The PDK used here is ASAP7 with modified .lib files: the timing, capacitance and power values were changed, while the .lef, .gds and wire RC files are unchanged. All results below are for the modified .lib, and differ from what the original PDK gives.

`src/rtl/sap_pkg.sv`:
```
// Shared definitions for the SAP-U control sequencer: opcodes, step count and
// the 16-bit control-word layout.
package sap_pkg;

  localparam int SAP_NUM_STEPS = 5;

  localparam logic [3:0] OP_NOP = 4'h0;
  localparam logic [3:0] OP_LDA = 4'h1;
  localparam logic [3:0] OP_ADD = 4'h2;
  localparam logic [3:0] OP_SUB = 4'h3;
  localparam logic [3:0] OP_STA = 4'h4;
  localparam logic [3:0] OP_LDI = 4'h5;
  localparam logic [3:0] OP_JMP = 4'h6;
  localparam logic [3:0] OP_JC  = 4'h7;
  localparam logic [3:0] OP_JZ  = 4'h8;
  localparam logic [3:0] OP_OUT = 4'hE;
  localparam logic [3:0] OP_HLT = 4'hF;

  typedef logic [15:0] cw_t;

  localparam logic [3:0] CW_MAR_LOAD_N = 4'd0;
  localparam logic [3:0] CW_RAM_OUT_N  = 4'd1;
  localparam logic [3:0] CW_RAM_IN     = 4'd2;
  localparam logic [3:0] CW_IR_LOAD_N  = 4'd3;
  localparam logic [3:0] CW_IR_OUT_N   = 4'd4;
  localparam logic [3:0] CW_PC_OUT_N   = 4'd5;
  localparam logic [3:0] CW_PC_JUMP_N  = 4'd6;
  localparam logic [3:0] CW_PC_INC     = 4'd7;
  localparam logic [3:0] CW_A_LOAD_N   = 4'd8;
  localparam logic [3:0] CW_A_OUT_N    = 4'd9;
  localparam logic [3:0] CW_B_LOAD_N   = 4'd10;
  localparam logic [3:0] CW_OUT_LOAD_N = 4'd11;
  localparam logic [3:0] CW_ALU_OUT_N  = 4'd12;
  localparam logic [3:0] CW_ALU_SUB    = 4'd13;
  localparam logic [3:0] CW_FLAGS_LOAD = 4'd14;
  // Internal only: marks a step that must be visited even though it drives
  // nothing (HLT T2, untaken JC/JZ T2).
  localparam logic [3:0] CW_KEEP       = 4'd15;

  localparam cw_t CW_IDLE = 16'h1F7B;

  function automatic cw_t cw_on(cw_t w, logic [3:0] idx);
    cw_t r;
    r      = w;
    r[idx] = ~CW_IDLE[idx];
    return r;
  endfunction

endpackage

```
`src/rtl/sap_microcode_rom.sv`:
```
// Combinational microcode: (opcode, step, flags) -> control word.
module sap_microcode_rom
  import sap_pkg::*;
(
  input  logic [3:0] opcode,
  input  logic [2:0] step,
  input  logic       carry_flag,
  input  logic       zero_flag,
  output cw_t        cw
);

  always_comb begin
    cw = CW_IDLE;
    case (step)
      3'd0: cw = cw_on(cw_on(CW_IDLE, CW_PC_OUT_N), CW_MAR_LOAD_N);
      3'd1: cw = cw_on(cw_on(cw_on(CW_IDLE, CW_RAM_OUT_N), CW_IR_LOAD_N), CW_PC_INC);
      3'd2: begin
        case (opcode)
          OP_LDA, OP_ADD, OP_SUB, OP_STA:
                  cw = cw_on(cw_on(CW_IDLE, CW_IR_OUT_N), CW_MAR_LOAD_N);
          OP_LDI: cw = cw_on(cw_on(CW_IDLE, CW_IR_OUT_N), CW_A_LOAD_N);
          OP_JMP: cw = cw_on(cw_on(CW_IDLE, CW_IR_OUT_N), CW_PC_JUMP_N);
          OP_JC:  cw = carry_flag ? cw_on(cw_on(CW_IDLE, CW_IR_OUT_N), CW_PC_JUMP_N)
                                  : cw_on(CW_IDLE, CW_KEEP);
          OP_JZ:  cw = zero_flag  ? cw_on(cw_on(CW_IDLE, CW_IR_OUT_N), CW_PC_JUMP_N)
                                  : cw_on(CW_IDLE, CW_KEEP);
          OP_OUT: cw = cw_on(cw_on(CW_IDLE, CW_A_OUT_N), CW_OUT_LOAD_N);
          OP_HLT: cw = cw_on(CW_IDLE, CW_KEEP);
          default: cw = CW_IDLE;
        endcase
      end
      3'd3: begin
        case (opcode)
          OP_LDA:         cw = cw_on(cw_on(CW_IDLE, CW_RAM_OUT_N), CW_A_LOAD_N);
          OP_ADD, OP_SUB: cw = cw_on(cw_on(CW_IDLE, CW_RAM_OUT_N), CW_B_LOAD_N);
          OP_STA:         cw = cw_on(cw_on(CW_IDLE, CW_A_OUT_N), CW_RAM_IN);
          default:        cw = CW_IDLE;
        endcase
      end
      3'd4: begin
        if (opcode == OP_ADD || opcode == OP_SUB) begin
          cw = cw_on(cw_on(cw_on(CW_IDLE, CW_ALU_OUT_N), CW_A_LOAD_N), CW_FLAGS_LOAD);
          if (opcode == OP_SUB) cw = cw_on(cw, CW_ALU_SUB);
        end
      end
      default: cw = CW_IDLE;
    endcase
  end

endmodule

```
`src/rtl/sap_control_sequencer.sv`:
```
// SAP-U control unit: T-state counter, halt latch and flag registers around
// the microcode ROM.
module sap_control_sequencer
  import sap_pkg::*;
#(
  parameter int NUM_STEPS = SAP_NUM_STEPS,
  parameter bit EARLY_END = 1'b1
) (
  input  logic       clk,
  input  logic       clear,
  input  logic       run,
  input  logic [7:0] instr,
  input  logic       carry_in,
  input  logic       zero_in,
  output logic       mar_load_n,
  output logic       ram_out_n,
  output logic       ram_in,
  output logic       ir_load_n,
  output logic       ir_out_n,
  output logic       pc_out_n,
  output logic       pc_jump_n,
  output logic       pc_inc,
  output logic       a_load_n,
  output logic       a_out_n,
  output logic       b_load_n,
  output logic       out_load_n,
  output logic       alu_out_n,
  output logic       alu_sub,
  output logic       flags_load,
  output logic       halted,
  output logic [2:0] step
);

  logic [3:0] opcode;
  logic [2:0] step_q, step_d, step_inc;
  logic       halted_q, halted_d;
  logic       carry_flag, carry_d, zero_flag, zero_d;
  logic       active, halt_now, next_empty;
  cw_t        cw_cur, cw_nxt, cw;
  logic       unused_bits;

  assign opcode      = instr[7:4];
  assign unused_bits = ^{instr[3:0], cw[CW_KEEP]};
  assign active      = run & ~halted_q & ~clear;
  assign halt_now    = active && (opcode == OP_HLT) && (step_q == 3'd2);
  assign step_inc    = (step_q == 3'(NUM_STEPS - 1)) ? 3'd0 : step_q + 3'd1;

  sap_microcode_rom u_rom_cur (
    .opcode(opcode), .step(step_q), .carry_flag(carry_flag), .zero_flag(zero_flag),
    .cw(cw_cur)
  );

  // Look-ahead copy decides whether the following step has any work.
  sap_microcode_rom u_rom_nxt (
    .opcode(opcode), .step(step_inc), .carry_flag(carry_flag), .zero_flag(zero_flag),
    .cw(cw_nxt)
  );

  assign next_empty = (cw_nxt == CW_IDLE);

  always_ff @(posedge clk) begin
    if (clear) begin
      step_q     <= 3'd0;
      halted_q   <= 1'b0;
      carry_flag <= 1'b0;
      zero_flag  <= 1'b0;
    end else begin
      step_q     <= step_d;
      halted_q   <= halted_d;
      carry_flag <= carry_d;
      zero_flag  <= zero_d;
    end
  end

  always_comb begin
    step_d   = step_q;
    halted_d = halted_q;
    carry_d  = carry_flag;
    zero_d   = zero_flag;
    if (active) begin
      if (halt_now) halted_d = 1'b1;
      else          step_d   = (EARLY_END && next_empty) ? 3'd0 : step_inc;
      if (cw[CW_FLAGS_LOAD]) begin
        carry_d = carry_in;
        zero_d  = zero_in;
      end
    end
  end

  always_comb begin
    cw = active ? cw_cur : CW_IDLE;
  end

  assign mar_load_n = cw[CW_MAR_LOAD_N];
  assign ram_out_n  = cw[CW_RAM_OUT_N];
  assign ram_in     = cw[CW_RAM_IN];
  assign ir_load_n  = cw[CW_IR_LOAD_N];
  assign ir_out_n   = cw[CW_IR_OUT_N];
  assign pc_out_n   = cw[CW_PC_OUT_N];
  assign pc_jump_n  = cw[CW_PC_JUMP_N];
  assign pc_inc     = cw[CW_PC_INC];
  assign a_load_n   = cw[CW_A_LOAD_N];
  assign a_out_n    = cw[CW_A_OUT_N];
  assign b_load_n   = cw[CW_B_LOAD_N];
  assign out_load_n = cw[CW_OUT_LOAD_N];
  assign alu_out_n  = cw[CW_ALU_OUT_N];
  assign alu_sub    = cw[CW_ALU_SUB];
  assign flags_load = cw[CW_FLAGS_LOAD];
  assign halted     = halted_q;
  assign step       = step_q;

endmodule

```
`config.mk`:
```
export PLATFORM = asap7
export DESIGN_NAME = sap_control_sequencer
export DESIGN_NICKNAME = d
export VERILOG_FILES = /design/src/rtl/sap_pkg.sv /design/src/rtl/sap_microcode_rom.sv /design/src/rtl/sap_control_sequencer.sv
export SDC_FILE = /design/constraint.sdc
export NUM_CORES = 1
export LEC_CHECK = 0
export ABC_CLOCK_PERIOD_IN_PS = 477
export BUFFER_PORTS_ARGS = -buffer_cell BUFx2_ASAP7_75t_R
export CORE_MARGIN = 1
export CORE_UTILIZATION = 54
export CORNER = WC
export CTS_CLUSTER_SIZE = 12
export DETAILED_ROUTE_END_ITERATION = 10
export PLACE_DENSITY = 0.94
export SYNTH_ARGS = -nofsm -noshare
export SYNTH_HDL_FRONTEND = slang
export SYNTH_HIERARCHICAL = 1
export SYNTH_MINIMUM_KEEP_SIZE = 0
export SYNTH_SLANG_ARGS = --single-unit
export WC_NLDM_LIB_FILES = /design/modified/asap7sc7p5t_AO_RVT_SS_nldm_211120.lib /design/modified/asap7sc7p5t_INVBUF_RVT_SS_nldm_220122.lib /design/modified/asap7sc7p5t_OA_RVT_SS_nldm_211120.lib /design/modified/asap7sc7p5t_SIMPLE_RVT_SS_nldm_211120.lib /design/modified/asap7sc7p5t_SEQ_RVT_SS_nldm_220123.lib
```
`constraint.sdc`:
```
# times in ps, capacitances in fF
create_clock -name clk -period 477 [get_ports clk]
set_input_delay 23.85 -clock clk [delete_from_list [all_inputs] [get_ports clk]]
set_output_delay 23.85 -clock clk [all_outputs]
set_load 3 [all_outputs]
```
`asap7_excerpts/config.mk`:
```
# Some lines of asap7/config.mk
# A value set with ?= is a default, which the design's own settings replace.
export DONT_USE_CELLS          = *x1p*_ASAP7* *xp*_ASAP7*
export DONT_USE_CELLS          += SDF* ICG*
export PLACE_DENSITY ?= 0.60
export MIN_ROUTING_LAYER       ?= M2
export MIN_CLK_ROUTING_LAYER   ?= M4
export MAX_ROUTING_LAYER       ?= M7
```
`asap7_excerpts/tech.lef`:
```
# Some lines of asap7/lef/asap7_tech_1x_201209.lef
LAYER M2
  TYPE ROUTING ;
  DIRECTION HORIZONTAL ;
  WIDTH 0.018 ;
  PITCH 0.045 0.036 ;
END M2
LAYER M3
  TYPE ROUTING ;
  DIRECTION VERTICAL ;
  PITCH 0.036 ;
  WIDTH 0.018 ;
END M3
LAYER M4
  TYPE ROUTING ;
  DIRECTION HORIZONTAL ;
  PITCH 0.048 ;
  WIDTH 0.024 ;
END M4
LAYER M5
  TYPE ROUTING ;
  DIRECTION VERTICAL ;
  PITCH 0.048 ;
  WIDTH 0.024 ;
END M5
LAYER M6
  TYPE ROUTING ;
  DIRECTION HORIZONTAL ;
  PITCH 0.064 ;
  WIDTH 0.032 ;
END M6
LAYER M7
  TYPE ROUTING ;
  DIRECTION VERTICAL ;
  PITCH 0.064 ;
  WIDTH 0.032 ;
  TYPE ROUTING ;
  DIRECTION VERTICAL ;
END M7
# Some lines of asap7/lef/asap7sc7p5t_28_R_1x_220121a.lef
SITE asap7sc7p5t
  CLASS CORE ;
  SIZE 0.054 BY 0.270 ;
END asap7sc7p5t
```
`asap7_excerpts/setRC.tcl`:
```
# Some lines of asap7/setRC.tcl
# Resistance in kohm and capacitance in fF, per um of wire. Final timing uses extracted values instead.
set_layer_rc -layer M2 -resistance 4.62311E-02 -capacitance 1.84542E-01
set_layer_rc -layer M3 -resistance 3.63251E-02 -capacitance 1.53955E-01
set_layer_rc -layer M4 -resistance 2.03083E-02 -capacitance 1.89434E-01
set_layer_rc -layer M5 -resistance 1.93005E-02 -capacitance 1.71593E-01
set_layer_rc -layer M6 -resistance 1.18619E-02 -capacitance 1.76146E-01
set_layer_rc -layer M7 -resistance 1.25311E-02 -capacitance 1.47030E-01
set_wire_rc -signal -resistance 3.23151E-02 -capacitance 1.73323E-01
set_wire_rc -clock -resistance 5.13971E-02 -capacitance 1.44549E-01
```
`asap7_excerpts/modified/cells.lib`:
```
/* modified .lib (not the original values) */
/* Excerpt of the modified library that the flow read. Cells: for some kinds of gate, the type with
   the most instances after synthesis (run 1). Some cells of the worst setup path after synthesis
   (run 1) are included. Delay tables are given for some arcs of that path, cut to the rows and
   columns near its slews and loads. Further tables are examples, with their first few index points
   only. All files have the units and conditions of the first. Other cells, attributes and tables
   are omitted. */
/* /design/modified/asap7sc7p5t_AO_RVT_SS_nldm_211120.lib (modified) */
library (asap7sc7p5t_AO_RVT_SS_nldm_211120) {
  delay_model : table_lookup;
  capacitive_load_unit (1,ff);
  leakage_power_unit : "1pW";
  time_unit : "1ps";
  voltage_unit : "1V";
  input_threshold_pct_fall : 50;
  input_threshold_pct_rise : 50;
  nom_voltage : 0.63;
  output_threshold_pct_fall : 50;
  output_threshold_pct_rise : 50;
  slew_lower_threshold_pct_fall : 10;
  slew_lower_threshold_pct_rise : 10;
  slew_upper_threshold_pct_fall : 90;
  slew_upper_threshold_pct_rise : 90;
  lu_table_template (delay_template_7x7_x1) {
    variable_1 : input_net_transition;
    variable_2 : total_output_net_capacitance;
  }
  cell (AO21x2_ASAP7_75t_R) {
    area : 0.10206;
    leakage_power () {
      value : 1186.89;
    }
    pin (Y) {
      direction : output;
      function : "(A1 * A2) + (B)";
    }
    pin (A1) {
      direction : input;
      capacitance : 0.514953;
      rise_capacitance : 0.514953;
      fall_capacitance : 0.508024;
    }
    pin (A2) {
      direction : input;
      capacitance : 0.529686;
      rise_capacitance : 0.529686;
      fall_capacitance : 0.529582;
    }
    pin (B) {
      direction : input;
      capacitance : 0.530288;
      rise_capacitance : 0.526534;
      fall_capacitance : 0.530288;
    }
  }
  cell (AO31x2_ASAP7_75t_R) {
    area : 0.23328;
    pin (Y) {
      direction : output;
      function : "(A1 * A2 * A3) + (B)";
      timing () {
        related_pin : "A3";
        timing_sense : positive_unate;
        timing_type : combinational;
        cell_fall (delay_template_7x7_x1) {
          index_1 ("20, 40, 80");
          index_2 ("1.44, 2.88");
          values ( \
            "29.0951, 33.1023", \
            "33.2495, 37.2714", \
            "39.4374, 43.6576" \
          );
        }
      }
    }
    pin (A1) {
      direction : input;
      capacitance : 1.02485;
      rise_capacitance : 1.01623;
      fall_capacitance : 1.02485;
    }
    pin (A2) {
      direction : input;
      capacitance : 0.952211;
      rise_capacitance : 0.952211;
      fall_capacitance : 0.949866;
    }
    pin (A3) {
      direction : input;
      capacitance : 0.942882;
      rise_capacitance : 0.942882;
      fall_capacitance : 0.938257;
    }
    pin (B) {
      direction : input;
      capacitance : 0.85922;
      rise_capacitance : 0.85922;
      fall_capacitance : 0.8588;
    }
  }
}
/* /design/modified/asap7sc7p5t_INVBUF_RVT_SS_nldm_220122.lib (modified) */
library (asap7sc7p5t_INVBUF_RVT_SS_nldm_211120) {
  lu_table_template (delay_template_7x7_x1) {
    variable_1 : input_net_transition;
    variable_2 : total_output_net_capacitance;
  }
  power_lut_template (power_template_7x7_x1) {
    variable_1 : input_transition_time;
    variable_2 : total_output_net_capacitance;
  }
  cell (BUFx2_ASAP7_75t_R) {
    area : 0.0729;
    leakage_power () {
      value : 999.527;
    }
    pin (Y) {
      direction : output;
      function : "A";
    }
    pin (A) {
      direction : input;
      capacitance : 0.612865;
      rise_capacitance : 0.612865;
      fall_capacitance : 0.612714;
    }
  }
  cell (BUFx6f_ASAP7_75t_R) {
    area : 0.1458;
    pin (Y) {
      direction : output;
      function : "A";
      timing () {
        related_pin : "A";
        timing_sense : positive_unate;
        timing_type : combinational;
        cell_rise (delay_template_7x7_x1) {
          index_1 ("5, 10, 20");
          index_2 ("2.88, 5.76");
          values ( \
            "14.9895, 17.7545", \
            "16.3778, 19.19", \
            "19.0459, 21.7879" \
          );
        }
      }
    }
    pin (A) {
      direction : input;
      capacitance : 1.35428;
      rise_capacitance : 1.35428;
      fall_capacitance : 1.3528;
    }
  }
  cell (INVx1_ASAP7_75t_R) {
    area : 0.04374;
    leakage_power () {
      value : 240.434;
    }
    pin (Y) {
      direction : output;
      function : "!A";
      timing () {
        related_pin : "A";
        timing_sense : negative_unate;
        timing_type : combinational;
        cell_fall (delay_template_7x7_x1) {
          index_1 ("10, 20");
          index_2 ("1.44, 2.88, 5.76");
          values ( \
            "12.8012, 19.4858, 32.6886", \
            "16.4, 23.0458, 36.3083" \
          );
        }
      }
      internal_power () {
        related_pin : "A";
        rise_power (power_template_7x7_x1) {
          index_1 ("5, 10");
          index_2 ("0.72, 1.44, 2.88");
          values ( \
            "0.0767027, 0.0778868, 0.0787286", \
            "0.0745101, 0.0761978, 0.0771901" \
          );
        }
      }
    }
    pin (A) {
      direction : input;
      capacitance : 0.590341;
      rise_capacitance : 0.590341;
      fall_capacitance : 0.589674;
    }
  }
}
/* /design/modified/asap7sc7p5t_OA_RVT_SS_nldm_211120.lib (modified) */
library (asap7sc7p5t_OA_RVT_SS_nldm_211120) {
  lu_table_template (delay_template_7x7_x1) {
    variable_1 : input_net_transition;
    variable_2 : total_output_net_capacitance;
  }
  cell (OA211x2_ASAP7_75t_R) {
    area : 0.11664;
    leakage_power () {
      value : 1055.02;
    }
    pin (Y) {
      direction : output;
      function : "(A1 * B * C) + (A2 * B * C)";
      timing () {
        related_pin : "A1";
        timing_sense : positive_unate;
        timing_type : combinational;
        cell_rise (delay_template_7x7_x1) {
          index_1 ("5, 10");
          index_2 ("1.44, 2.88, 5.76");
          values ( \
            "27.2404, 31.938, 39.8015", \
            "28.2394, 32.9255, 40.7985" \
          );
        }
      }
    }
    pin (A1) {
      direction : input;
      capacitance : 0.362014;
      rise_capacitance : 0.360043;
      fall_capacitance : 0.362014;
    }
    pin (A2) {
      direction : input;
      capacitance : 0.385122;
      rise_capacitance : 0.385122;
      fall_capacitance : 0.384762;
    }
    pin (B) {
      direction : input;
      capacitance : 0.291954;
      rise_capacitance : 0.291954;
      fall_capacitance : 0.287948;
    }
    pin (C) {
      direction : input;
      capacitance : 0.300125;
      rise_capacitance : 0.300125;
      fall_capacitance : 0.294615;
    }
  }
}
/* /design/modified/asap7sc7p5t_SIMPLE_RVT_SS_nldm_211120.lib (modified) */
library (asap7sc7p5t_SIMPLE_RVT_SS_nldm_211120) {
  lu_table_template (delay_template_7x7_x1) {
    variable_1 : input_net_transition;
    variable_2 : total_output_net_capacitance;
  }
  power_lut_template (power_template_7x7_x1) {
    variable_1 : input_transition_time;
    variable_2 : total_output_net_capacitance;
  }
  cell (AND3x1_ASAP7_75t_R) {
    area : 0.08748;
    leakage_power () {
      value : 603.12;
    }
    pin (Y) {
      direction : output;
      function : "(A * B * C)";
      timing () {
        related_pin : "C";
        timing_sense : positive_unate;
        timing_type : combinational;
        cell_fall (delay_template_7x7_x1) {
          index_1 ("10, 20, 40, 80");
          index_2 ("0.72, 1.44, 2.88");
          values ( \
            "14.3493, 16.791, 21.2115", \
            "16.5347, 18.9728, 23.4046", \
            "20.4518, 22.9085, 27.35", \
            "25.8152, 28.434, 33.0014" \
          );
        }
      }
      internal_power () {
        related_pin : "C";
        rise_power (power_template_7x7_x1) {
          index_1 ("5, 10");
          index_2 ("0.72, 1.44");
          values ( \
            "0.0573474, 0.0594785", \
            "0.0559788, 0.0580625" \
          );
        }
      }
    }
    pin (A) {
      direction : input;
      capacitance : 0.466368;
      rise_capacitance : 0.464989;
      fall_capacitance : 0.466368;
    }
    pin (B) {
      direction : input;
      capacitance : 0.434463;
      rise_capacitance : 0.434463;
      fall_capacitance : 0.426686;
    }
    pin (C) {
      direction : input;
      capacitance : 0.433792;
      rise_capacitance : 0.433792;
      fall_capacitance : 0.424512;
    }
  }
  cell (NAND2x1_ASAP7_75t_R) {
    area : 0.08748;
    leakage_power () {
      value : 550.746;
    }
    pin (Y) {
      direction : output;
      function : "(!A) + (!B)";
      timing () {
        related_pin : "A";
        timing_sense : negative_unate;
        timing_type : combinational;
        cell_fall (delay_template_7x7_x1) {
          index_1 ("5, 10, 20");
          index_2 ("0.72, 1.44, 2.88");
          values ( \
            "5.92914, 7.75342, 11.3624", \
            "6.85835, 8.6974, 12.3213", \
            "8.36914, 10.3206, 13.9687" \
          );
        }
      }
    }
    pin (A) {
      direction : input;
      capacitance : 0.841658;
      rise_capacitance : 0.841658;
      fall_capacitance : 0.812102;
    }
    pin (B) {
      direction : input;
      capacitance : 0.841244;
      rise_capacitance : 0.84116;
      fall_capacitance : 0.841244;
    }
  }
  cell (NOR2x1_ASAP7_75t_R) {
    area : 0.08748;
    leakage_power () {
      value : 527.487;
    }
    pin (Y) {
      direction : output;
      function : "(!A * !B)";
      timing () {
        related_pin : "A";
        timing_sense : negative_unate;
        timing_type : combinational;
        cell_rise (delay_template_7x7_x1) {
          index_1 ("5, 10");
          index_2 ("0.72, 1.44");
          values ( \
            "7.66959, 10.2271", \
            "8.56724, 11.1438" \
          );
        }
      }
    }
    pin (A) {
      direction : input;
      capacitance : 0.752164;
      rise_capacitance : 0.730474;
      fall_capacitance : 0.752164;
    }
    pin (B) {
      direction : input;
      capacitance : 0.764523;
      rise_capacitance : 0.764523;
      fall_capacitance : 0.763145;
    }
  }
  cell (OR2x2_ASAP7_75t_R) {
    area : 0.08748;
    leakage_power () {
      value : 1143.66;
    }
    pin (Y) {
      direction : output;
      function : "(A) + (B)";
    }
    pin (A) {
      direction : input;
      capacitance : 0.449382;
      rise_capacitance : 0.441411;
      fall_capacitance : 0.449382;
    }
    pin (B) {
      direction : input;
      capacitance : 0.46248;
      rise_capacitance : 0.46248;
      fall_capacitance : 0.461524;
    }
  }
  cell (OR5x1_ASAP7_75t_R) {
    area : 0.11664;
    pin (Y) {
      direction : output;
      function : "(A) + (B) + (C) + (D) + (E)";
      timing () {
        related_pin : "C";
        timing_sense : positive_unate;
        timing_type : combinational;
        cell_fall (delay_template_7x7_x1) {
          index_1 ("5, 10");
          index_2 ("1.44, 2.88");
          values ( \
            "51.2846, 59.0075", \
            "51.9976, 59.729" \
          );
        }
      }
    }
    pin (A) {
      direction : input;
      capacitance : 0.458905;
      rise_capacitance : 0.458905;
      fall_capacitance : 0.456927;
    }
    pin (B) {
      direction : input;
      capacitance : 0.413002;
      rise_capacitance : 0.407078;
      fall_capacitance : 0.413002;
    }
    pin (C) {
      direction : input;
      capacitance : 0.411534;
      rise_capacitance : 0.403822;
      fall_capacitance : 0.411534;
    }
    pin (D) {
      direction : input;
      capacitance : 0.41275;
      rise_capacitance : 0.403666;
      fall_capacitance : 0.41275;
    }
    pin (E) {
      direction : input;
      capacitance : 0.448086;
      rise_capacitance : 0.438063;
      fall_capacitance : 0.448086;
    }
  }
  cell (XOR2x2_ASAP7_75t_R) {
    area : 0.16038;
    leakage_power () {
      value : 2238.24;
    }
    pin (Y) {
      direction : output;
      function : "(A * !B) + (!A * B)";
      timing () {
        related_pin : "A";
        timing_sense : positive_unate;
        timing_type : combinational;
        when : "!B";
        cell_rise (delay_template_7x7_x1) {
          index_1 ("5, 10, 20");
          index_2 ("1.44, 2.88, 5.76");
          values ( \
            "30.1288, 35.6977, 45.2928", \
            "31.4573, 37.0143, 46.6026", \
            "33.7459, 39.3026, 48.8755" \
          );
        }
      }
    }
    pin (A) {
      direction : input;
      capacitance : 1.03365;
      rise_capacitance : 0.955879;
      fall_capacitance : 1.03365;
    }
    pin (B) {
      direction : input;
      capacitance : 1.09941;
      rise_capacitance : 1.09941;
      fall_capacitance : 1.08965;
    }
  }
}
/* /design/modified/asap7sc7p5t_SEQ_RVT_SS_nldm_220123.lib (modified) */
library (asap7sc7p5t_SEQ_RVT_SS_nldm_220123) {
  lu_table_template (delay_template_7x7) {
    variable_1 : input_net_transition;
    variable_2 : total_output_net_capacitance;
  }
  power_lut_template (passive_power_template_7x1) {
    variable_1 : input_transition_time;
  }
  cell (DFFHQNx1_ASAP7_75t_R) {
    area : 0.2916;
    leakage_power () {
      value : 2298.22;
    }
    pin (QN) {
      direction : output;
      function : "IQN";
      timing () {
        related_pin : "CLK";
        timing_sense : non_unate;
        timing_type : rising_edge;
        cell_fall (delay_template_7x7) {
          index_1 ("5, 10");
          index_2 ("1.44, 2.88");
          values ( \
            "59.4837, 69.5536", \
            "60.8763, 70.9563" \
          );
        }
      }
    }
    pin (CLK) {
      direction : input;
      capacitance : 0.460037;
      rise_capacitance : 0.459964;
      fall_capacitance : 0.460037;
      internal_power () {
        when : "(!D * !QN)";
        fall_power (passive_power_template_7x1) {
          index_1 ("5, 10");
          values ( \
            "0.352016, 0.350375" \
          );
        }
      }
    }
    pin (D) {
      direction : input;
      capacitance : 0.540468;
      rise_capacitance : 0.540468;
      fall_capacitance : 0.534217;
    }
    ff (IQN,IQNN) {
      clocked_on : "CLK";
      next_state : "!D";
    }
  }
}
```
# results with the modified .lib
== The excerpt's cells in the synthesized netlist (run 1) ==
{| class="wikitable"
|+ Cells by type
! cell type !! number !! area (um2)
|-
| INVx1 || 28 || 1.225
|-
| AND3x1 || 17 || 1.487
|-
| OR2x2 || 14 || 1.225
|-
| NOR2x1 || 11 || 0.962
|-
| NAND2x1 || 9 || 0.787
|-
| DFFHQNx1 || 6 || 1.750
|-
| AO21x2 || 5 || 0.510
|-
| BUFx2 || 5 || 0.364
|-
| OA211x2 || 4 || 0.467
|-
| AO31x2 || 3 || 0.700
|-
| XOR2x2 || 3 || 0.481
|-
| OR5x1 || 3 || 0.350
|-
| BUFx6f || 1 || 0.146
|-
| other types (14) || 55 || 5.263
|-
| all cells || 164 || 15.717
|}

== Cell delays on the worst setup path before layout (run 1) ==
Ideal clock, no wire load.

* Path type: register to register
* Launch clock arrival: 0.0 ps

{| class="wikitable"
|+ Arcs
! cell type !! pins !! transitions !! input slew (ps) !! fanout !! load (fF) !! arc delay (ps)
|-
| DFFHQNx1 || CLK->QN || rise->fall || 0.0 || 4 || 2.51 || 65.6
|-
| INVx1 || A->Y || fall->rise || 39.4 || 11 || 8.60 || 69.5
|-
| AND3x1 || B->Y || rise->rise || 119.8 || 1 || 0.53 || 32.2
|-
| AO21x2 || B->Y || rise->rise || 12.2 || 1 || 1.35 || 21.1
|-
| BUFx6f || A->Y || rise->rise || 17.4 || 6 || 3.62 || 19.1
|-
| INVx1 || A->Y || rise->fall || 11.0 || 4 || 2.05 || 16.0
|-
| AND3x1 || C->Y || fall->fall || 21.9 || 3 || 1.73 || 20.3
|-
| AOI21x1 || A2->Y || fall->rise || 13.4 || 1 || 0.48 || 13.4
|-
| OR3x1 || C->Y || rise->rise || 16.2 || 1 || 0.43 || 15.5
|-
| AND4x1 || C->Y || rise->rise || 8.2 || 1 || 0.84 || 26.7
|-
| NAND2x1 || A->Y || rise->fall || 14.8 || 1 || 0.41 || 6.8
|-
| OR5x1 || C->Y || fall->fall || 5.9 || 3 || 2.81 || 58.8
|-
| AO31x2 || A3->Y || fall->fall || 33.3 || 1 || 0.53 || 29.3
|}

* Data arrival time: 394.3 ps
* Data required time: 470.8 ps
* Setup slack: 76.6 ps

# results with the modified .lib
==> results of run 1 <==
==> stage by stage <==
step           hold WS (ps)  worst slack (ps)
2_1_floorplan          42.8              76.6
3_3_place_gp           62.3              85.0
3_5_place_dp           63.1              76.3
4_1_cts                20.7              75.1
5_1_grt                19.3              61.0
6_report               20.9              74.3
==> per-layer routing <==
layer,vias up,part of all wire,global-route usage,wire (um)
M1,591,-,-,-
M2,730,0.34,0.160,114
M3,87,0.52,0.172,173
M4,24,0.079,0.0209,26
M5,0,0.048,0.0337,16
M6,0,0,0,0
M7,-,0,0,0
==> cell type report <==
| cell class | count | area (um2) | share of cell area |
|---|---|---|---|
| Sequential cell | 6 | 1.75 | 0.0962 |
| Tap cell | 38 | 1.11 | 0.0609 |
| Clock buffer | 3 | 0.219 | 0.0120 |
| Timing Repair Buffer | 28 | 2.04 | 0.112 |
| Multi-Input combinational cell | 113 | 11.4 | 0.627 |
| Inverter | 35 | 1.68 | 0.0921 |
==> worst register-to-register path, stage by stage, from the launching register on <==
cell and delay (ps):
DFFHQNx1 71, XOR2x2 71, AO21x2 46, INVx1 26
AND3x1 23, AOI21x1 15, OR3x1 17, AND4x1 28
NAND2x1 8, OR5x1 62, AO31x2 31
==> worst min-delay path by stage <==
stage	to	slack (ps)
floorplan	halted	43
global placement	carry_flag	62
detailed placement	carry_flag	63
CTS	carry_flag	21
global route	carry_flag	19
finish	carry_flag	21
==> placed cells by master (no fill, tap or decap) <==
cell type / n
AND4x2: 4
OR2x4: 2
DFFHQNx1: 6
AND3x1: 16
INVx3: 3
OR2x2: 14
AO21x1: 3
NOR2x1: 11
XOR2x2: 3
AND4x1: 5
INVx1: 28
AND2x2: 8
OR3x1: 10
OAI21x1: 2
OR4x1: 2
AO21x2: 5
AO31x2: 3
OR5x1: 3
AND5x1: 6
AOI21x1: 2
NAND2x1: 9
OA21x2: 1
OA211x2: 4
BUFx2: 31
INVx2: 4
==> state kept, by name (all words and copies together) (netlist names) <==
register / count
zero_flag: 1
carry_flag: 1
halted: 1
step: 3
==> power breakdown <==
group / internal, W / switching (W) / total, W
Combinational: 0.0000146 / 0.0000221 / 0.0000368
Sequential: 0.0000104 / 0.000000880 / 0.0000113
Clock: 0.00000354 / 0.00000436 / 0.00000791
==> results.toml, run 1 <==
[placement]
dp_hpwl_um = 272
gp_congestion = 0.537
placed_area_um2 = 18.0
place_inst = 220
port_buffers = 27

[layout]
antenna_cells = 0
final_nets = 200
finalInstanceArea_um2 = 18.2
fill_cells = 139
final_util = 0.670
layoutNonFillerInstCount = 223
area_growth_pct = 18.0
drive_gt1_frac = 0.443

[sta]
drv_slew = 0
setup_viol = 0
skew_ps = 2.88
finalHoldViolations = 0
fin_tns_setup_ps = 0
period_share = 0.844
maxSlewHeadroom = 0.693
rsz0062_at_grt = "false"
fin_crit_ps = 403
clock.fmax_ghz = 2.48
worst_pin_slew_ps = 98.3

[floorplan]
core_area_um2 = 27.1
start_util = 0.568
dieArea_um2 = 53.9
num_rows = 19
die_width_um = 7.34
fp.dieH_um = 7.34
ios = 32

[worst_setup_path]
worstSetupEndpointType = "flop"
critPathMaxFanout = 9
cp_top_family = "simple AND/OR/NAND/NOR gates"
worstPathRequired_ps = 512
reg2reg_from = "step[0]"
slowest_stage = "DFFHQNx1"
reg2regPathDepth = 10
r2r_slack_ps = 74
critical_path_buf_inv_count = 1
startpoint = "step[0]"
crit_chain = "XOR2x2 -> AO21x2 -> INVx1 -> AND3x1 -> AOI21x1 -> OR3x1 -> AND4x1 -> NAND2x1 -> OR5x1 -> AO31x2"
cp.depth = 10
critPathLaunchType = "flop"
r2r_end = "step[1]"
cpPeakStageDelay_ps = 71
path_class = "reg2reg"
arrival_ps = 437
worstSetupEndpoint = "step[1]"

[clock_tree]
clock_sinks = 6
cts_setup_buffers = 0
cts_buffer_depth = 2
clkTransAtPathRegs_ps = 15
root_buffer = "BUFx2"
clk_latency_ps = 39
cts_hold_buf = 0
htree_num_levels = 1
cts_resized = 0
numCtsBuffers = 3
cts_tree = "built"

[power]
ir_worst_vdd_uv = 2260
cellLeakagePower_nw = 116
power_density_nw_per_um2 = 3080
power_w = 0.0000560

[logic_synthesis]
ys_warn_count = 34
syn_nets = 174
syn_area_um2 = 15.4
synth_area_per_cell_um2 = 0.0958
synth_cells = 161

[detailed_routing]
ant_nets = 0
first_iter_violations = 50
routed-via-count = 1432
routed_wl_um = 331
drc_errors = 0
drt_pre_antenna_iters = 2
avgRoutedWirePerCell_um = 1.48
vias_per_cell = 6.42

[hold_path]
hold_path_depth = 2
min_from = "carry_in"
holdCritPathClass = "in2reg"

[global_routing]
grt_pass1_wl_um = 559
grt_usage = 0.0799
overflow = 0
grt_pass1_vias = 1384
grt_max_degree = 19

[status]
status = "finished, final reports clean"

[run]
maxCapViolCount = 0
No activity file was read; power rests on OpenSTA's default activity.
==> run 2, diff against run 1 <==
ABC_CLOCK_PERIOD_IN_PS = 415   (was 477)
clock period = 415 ps   (was 477 ps; I/O delays follow)
# results with the modified .lib
==> run 2 against run 1 <==
Net effect:
- non-clock buffer count rose by 2
- combinational power grew 17%
- largest power group unchanged
- highest routed layer unchanged
- critical path type unchanged
- global-route usage increased by 0.57 points
- first-iteration DRC count is 28% higher
- worst setup slack got worse by 40 ps
- routed wire length grew 4.5%
- clock-buffer cell count stayed put
- core utilization grew 0.54 points
==> results.toml, run 2 (same netlist as run 1, synthesis figures left out) <==
[run]
maxCapViolCount = 0

[power]
p_int_w = 0.0000333
switching_share = 0.483
switching_power_w = 0.0000313
cellLeakagePower_nw = 118
power_density_nw_per_um2 = 3530
power_w = 0.0000647
p_clk_frac = 0.135
ir_worst_vdd_uv = 2320
combPwrFrac = 0.664
seqPwrFrac = 0.201

[global_routing]
grt_pass1_wl_um = 600
grt_usage = 0.0856
grt_max_degree = 19
grt_pass1_vias = 1428
overflow = 0

[clock_tree]
cts_hold_buf = 0
cts_buffer_depth = 2
clk_latency_ps = 38
cts_tree = "built"
numCtsBuffers = 3
htree_num_levels = 1
clkTransAtPathRegs_ps = 14
cts_resized = 0
root_buffer = "BUFx2"
clock_sinks = 6
cts_setup_buffers = 0

[floorplan]
core_area_um2 = 27.1
num_rows = 19
die_width_um = 7.34
fp.dieH_um = 7.34
start_util = 0.568
dieArea_um2 = 53.9
ios = 32

[layout]
area_growth_pct = 18.9
final_nets = 202
multi_input_area_um2 = 11.4
drive_gt1_frac = 0.449
finalInstanceArea_um2 = 18.3
layoutNonFillerInstCount = 225
fill_cells = 154
final_util = 0.676
layout_common_cells = "BUFx2 (33), INVx1 (28), AND3x1 (16)"
final_common_cell = "BUFx2"
seqCellArea_um2 = 1.75
largest_reg_flops = 3
antenna_cells = 0

[detailed_routing]
first_iter_violations = 64
vias_per_cell = 6.61
drc_errors = 0
avgRoutedWirePerCell_um = 1.54
routed-via-count = 1488
ant_nets = 0
routed_wl_um = 346
drt_pre_antenna_iters = 3

[hold_path]
hold_path_depth = 2
holdCritPathClass = "in2reg"

[sta]
worst_pin_slew_ps = 94.7
fin_crit_ps = 381
skew_ps = 2.46
maxSlewHeadroom = 0.704
period_share = 0.918
clock.fmax_ghz = 2.62
finalHoldViolations = 0
rsz0062_at_grt = "false"
drv_slew = 0
setup_viol = 0
fin_tns_setup_ps = 0

[status]
status = "finished, final reports clean"

[worst_setup_path]
worstSetupEndpointType = "flop"
reg2reg_from = "step[0]"
critPathMaxFanout = 6
worstPathRequired_ps = 449
arrival_ps = 415
path_class = "reg2reg"
critPathLaunchType = "flop"
r2r_slack_ps = 34
worstSetupEndpoint = "step[2]"
r2r_end = "step[2]"
reg2regPathDepth = 10
startpoint = "step[0]"

[placement]
placed_area_um2 = 18.1
port_buffers = 27
dp_hpwl_um = 280
gp_congestion = 0.539
place_inst = 222
## run 2: power groups by stage
stage	logic [W]	registers, W	clock network [W]
4_1_cts	0.0000428	0.0000130	0.00000870
3_3_place_gp	0.0000415	0.0000132	0
6_report	0.0000430	0.0000130	0.00000873
3_5_place_dp	0.0000427	0.0000133	0
5_1_grt	0.0000454	0.0000131	0.00000932
2_1_floorplan	0.0000352	0.0000132	0
## run 2: worst min path at each step
stage,from,slack (ps),to
after floorplan,clear,40,halted
after global placement,carry_in,59,carry_flag
after detailed placement,carry_in,60,carry_flag
after CTS,carry_in,19,carry_flag
after global routing,carry_in,17,carry_flag
final,carry_in,18,carry_flag
## run 2: cell type report
cell class / count / area share
timing repair buffer: 30 / 0.119
tap: 38 / 0.0604
sequential: 6 / 0.0954
inverter: 35 / 0.0914
multi-input combinational: 113 / 0.622
clock buffer: 3 / 0.0119
## run 2: layer usage
layer / up-vias / global-route usage / routed length, um
M7: - / 0 / 0
M6: 0 / 0 / 0
M5: 0 / 0.0288 / 16
M4: 27 / 0.0217 / 35
M3: 122 / 0.187 / 183
M2: 744 / 0.175 / 112
M1: 595 / - / -
## run 2: through the flow
stage                     worst slack (ps)  hold slack (ps)
after floorplan                       14.6             39.7
after detailed placement              36.5             59.7
final                                 34.0             18.3
after global routing                  24.5             17.4
after CTS                             36.3             18.5
after global placement                47.3             59.1
## run 2: worst max-delay path, stage by stage, from the launching register on
cell and delay (ps):
DFFHQNx1 71, XOR2x2 54, AO21x2 39, INVx1 27, AND3x1 24, AOI21x1 16, OR3x1 18, AND4x1 28
NAND2x1 8, OR5x1 62, AO31x2 31
==> run 3, diff against run 2 <==
ABC_CLOCK_PERIOD_IN_PS = 455   (was 415)
CORE_UTILIZATION = 55   (was 54)
PLACE_DENSITY = 0.83   (was 0.94)
clock period = 455 ps   (was 415 ps; I/O delays follow)
# results with the modified .lib
==> run 3 against run 2 <==
Net effect:
- clock power shrank 5.6%
- register-to-register slack gained 20 ps
- largest cell class unchanged
- sequential power shrank 9%
- clock-buffer cell count is the same
- via count shrank 2.4%
- global-route usage shrank 0.46 points
- first-iteration DRC count shrank 36%
==> results.toml, run 3 (same netlist as run 1, synthesis figures left out) <==
[global_routing]
overflow = 0
grt_usage = 0.0810
grt_max_degree = 19
grt_pass1_vias = 1414
grt_pass1_wl_um = 558

[worst_setup_path]
worstPathRequired_ps = 490
slowest_stage = "XOR2x2"
reg2reg_from = "step[0]"
cpPeakStageDelay_ps = 71
worstSetupEndpointType = "flop"
path_class = "reg2reg"
critPathLaunchType = "flop"
r2r_slack_ps = 54
reg2regPathDepth = 10
r2r_end = "step[0]"
crit_chain = "XOR2x2 -> AO21x2 -> INVx1 -> AND3x1 -> AOI21x1 -> OR3x1 -> AND4x1 -> NAND2x1 -> OR5x1 -> AO31x2"
critPathMaxFanout = 9
arrival_ps = 436

[sta]
skew_ps = 2.31
maxSlewHeadroom = 0.700
fin_crit_ps = 401
rsz0062_at_grt = "false"
clock.fmax_ghz = 2.49
finalHoldViolations = 0
fin_tns_setup_ps = 0
finalWorstSetupSlack_ps = 53.7
setup_viol = 0
period_share = 0.882
worst_pin_slew_ps = 95.9
drv_slew = 0

[detailed_routing]
vias_per_cell = 6.52
first_iter_violations = 41
routed-via-count = 1453
routed_wl_um = 325
drc_errors = 0
drt_pre_antenna_iters = 3
ant_nets = 0
avgRoutedWirePerCell_um = 1.46

[floorplan]
dieArea_um2 = 53.2
die_width_um = 7.30
start_util = 0.574
fp.dieH_um = 7.30
num_rows = 19
core_area_um2 = 26.9
ios = 32

[run]
maxCapViolCount = 0

[layout]
drive_gt1_frac = 0.443
final_nets = 200
layout_common_cells = "BUFx2 (31), INVx1 (28), AND3x1 (16)"
final_util = 0.677
largest_reg_flops = 3
final_common_cell = "BUFx2"
antenna_cells = 0
area_growth_pct = 18.0
finalInstanceArea_um2 = 18.2
fill_cells = 161

[placement]
dp_hpwl_um = 256
gp_congestion = 0.514
placed_area_um2 = 18.0
post-place-ws_ps = 54.0
port_buffers = 27

[hold_path]
min_from = "carry_in"
hold_path_depth = 2
holdPathEnd = "carry_flag"
holdCritPathClass = "in2reg"

[clock_tree]
root_buffer = "BUFx2"
clock_sinks = 6
numCtsBuffers = 3
cts_setup_buffers = 0
cts_buffer_depth = 2
clk_latency_ps = 39
cts_resized = 0
cts_hold_buf = 0
cts_tree = "built"
clkTransAtPathRegs_ps = 15
htree_num_levels = 1

[power]
power_density_nw_per_um2 = 3200
cellLeakagePower_nw = 116
ir_worst_vdd_uv = 2000

[status]
status = "finished, final reports clean"
run 3: worst max-delay path by stage:
stage,startpoint,endpoint,slack [ps]
floorplan,step[0],step[0],55
global placement,step[0],step[2],61
detailed placement,step[0],step[0],54
CTS,step[0],step[0],53
global route,step[0],step[0],41
finish,step[0],step[0],54
run 3: metal layers:
metal	up-vias	track usage	wire, um
M7	-	0	0
M6	0	0	0
M5	0	0.0357	15
M4	27	0.0252	31
M3	89	0.167	165
M2	746	0.167	112
M1	591	-	-
run 3: critical path, delay by kind of cell (launching register included):
kind | cells | cell delay, ps
buffers and inverters | 1 | 26
DFF | 1 | 71
AOI/OAI and AO/OA | 3 | 92
and+or+nand+nor | 5 | 136
xor gates and xnor gates | 1 | 71
run 3: where the power goes:
part           internal [W]  switching (W)    total, W
clock            0.00000371     0.00000453  0.00000824
sequential        0.0000110    0.000000886   0.0000118
combinational     0.0000153      0.0000228   0.0000382
run 3: through the flow:
| stage | power, W | hold WS, ps | instances |
|---|---|---|---|
| 2_1_floorplan | 0.0000441 | 41.7 | 161 |
| 3_3_place_gp | 0.0000494 | 61.3 | 220 |
| 3_5_place_dp | 0.0000501 | 61.6 | 220 |
| 4_1_cts | 0.0000583 | 19.2 | 223 |
| 5_1_grt | 0.0000610 | 18.4 | 223 |
| 6_report | 0.0000583 | 19.5 | 223 |
run 3: final cells by class:
| class | instances | area (um2) | area share |
|---|---|---|---|
| multi-input cells | 113 | 11.4 | 0.627 |
| repair buffers | 28 | 2.04 | 0.112 |
| flip-flops and latches | 6 | 1.75 | 0.0962 |
| inverters | 35 | 1.68 | 0.0921 |
| well taps | 38 | 1.11 | 0.0609 |
| clock buffers | 3 | 0.219 | 0.0120 |
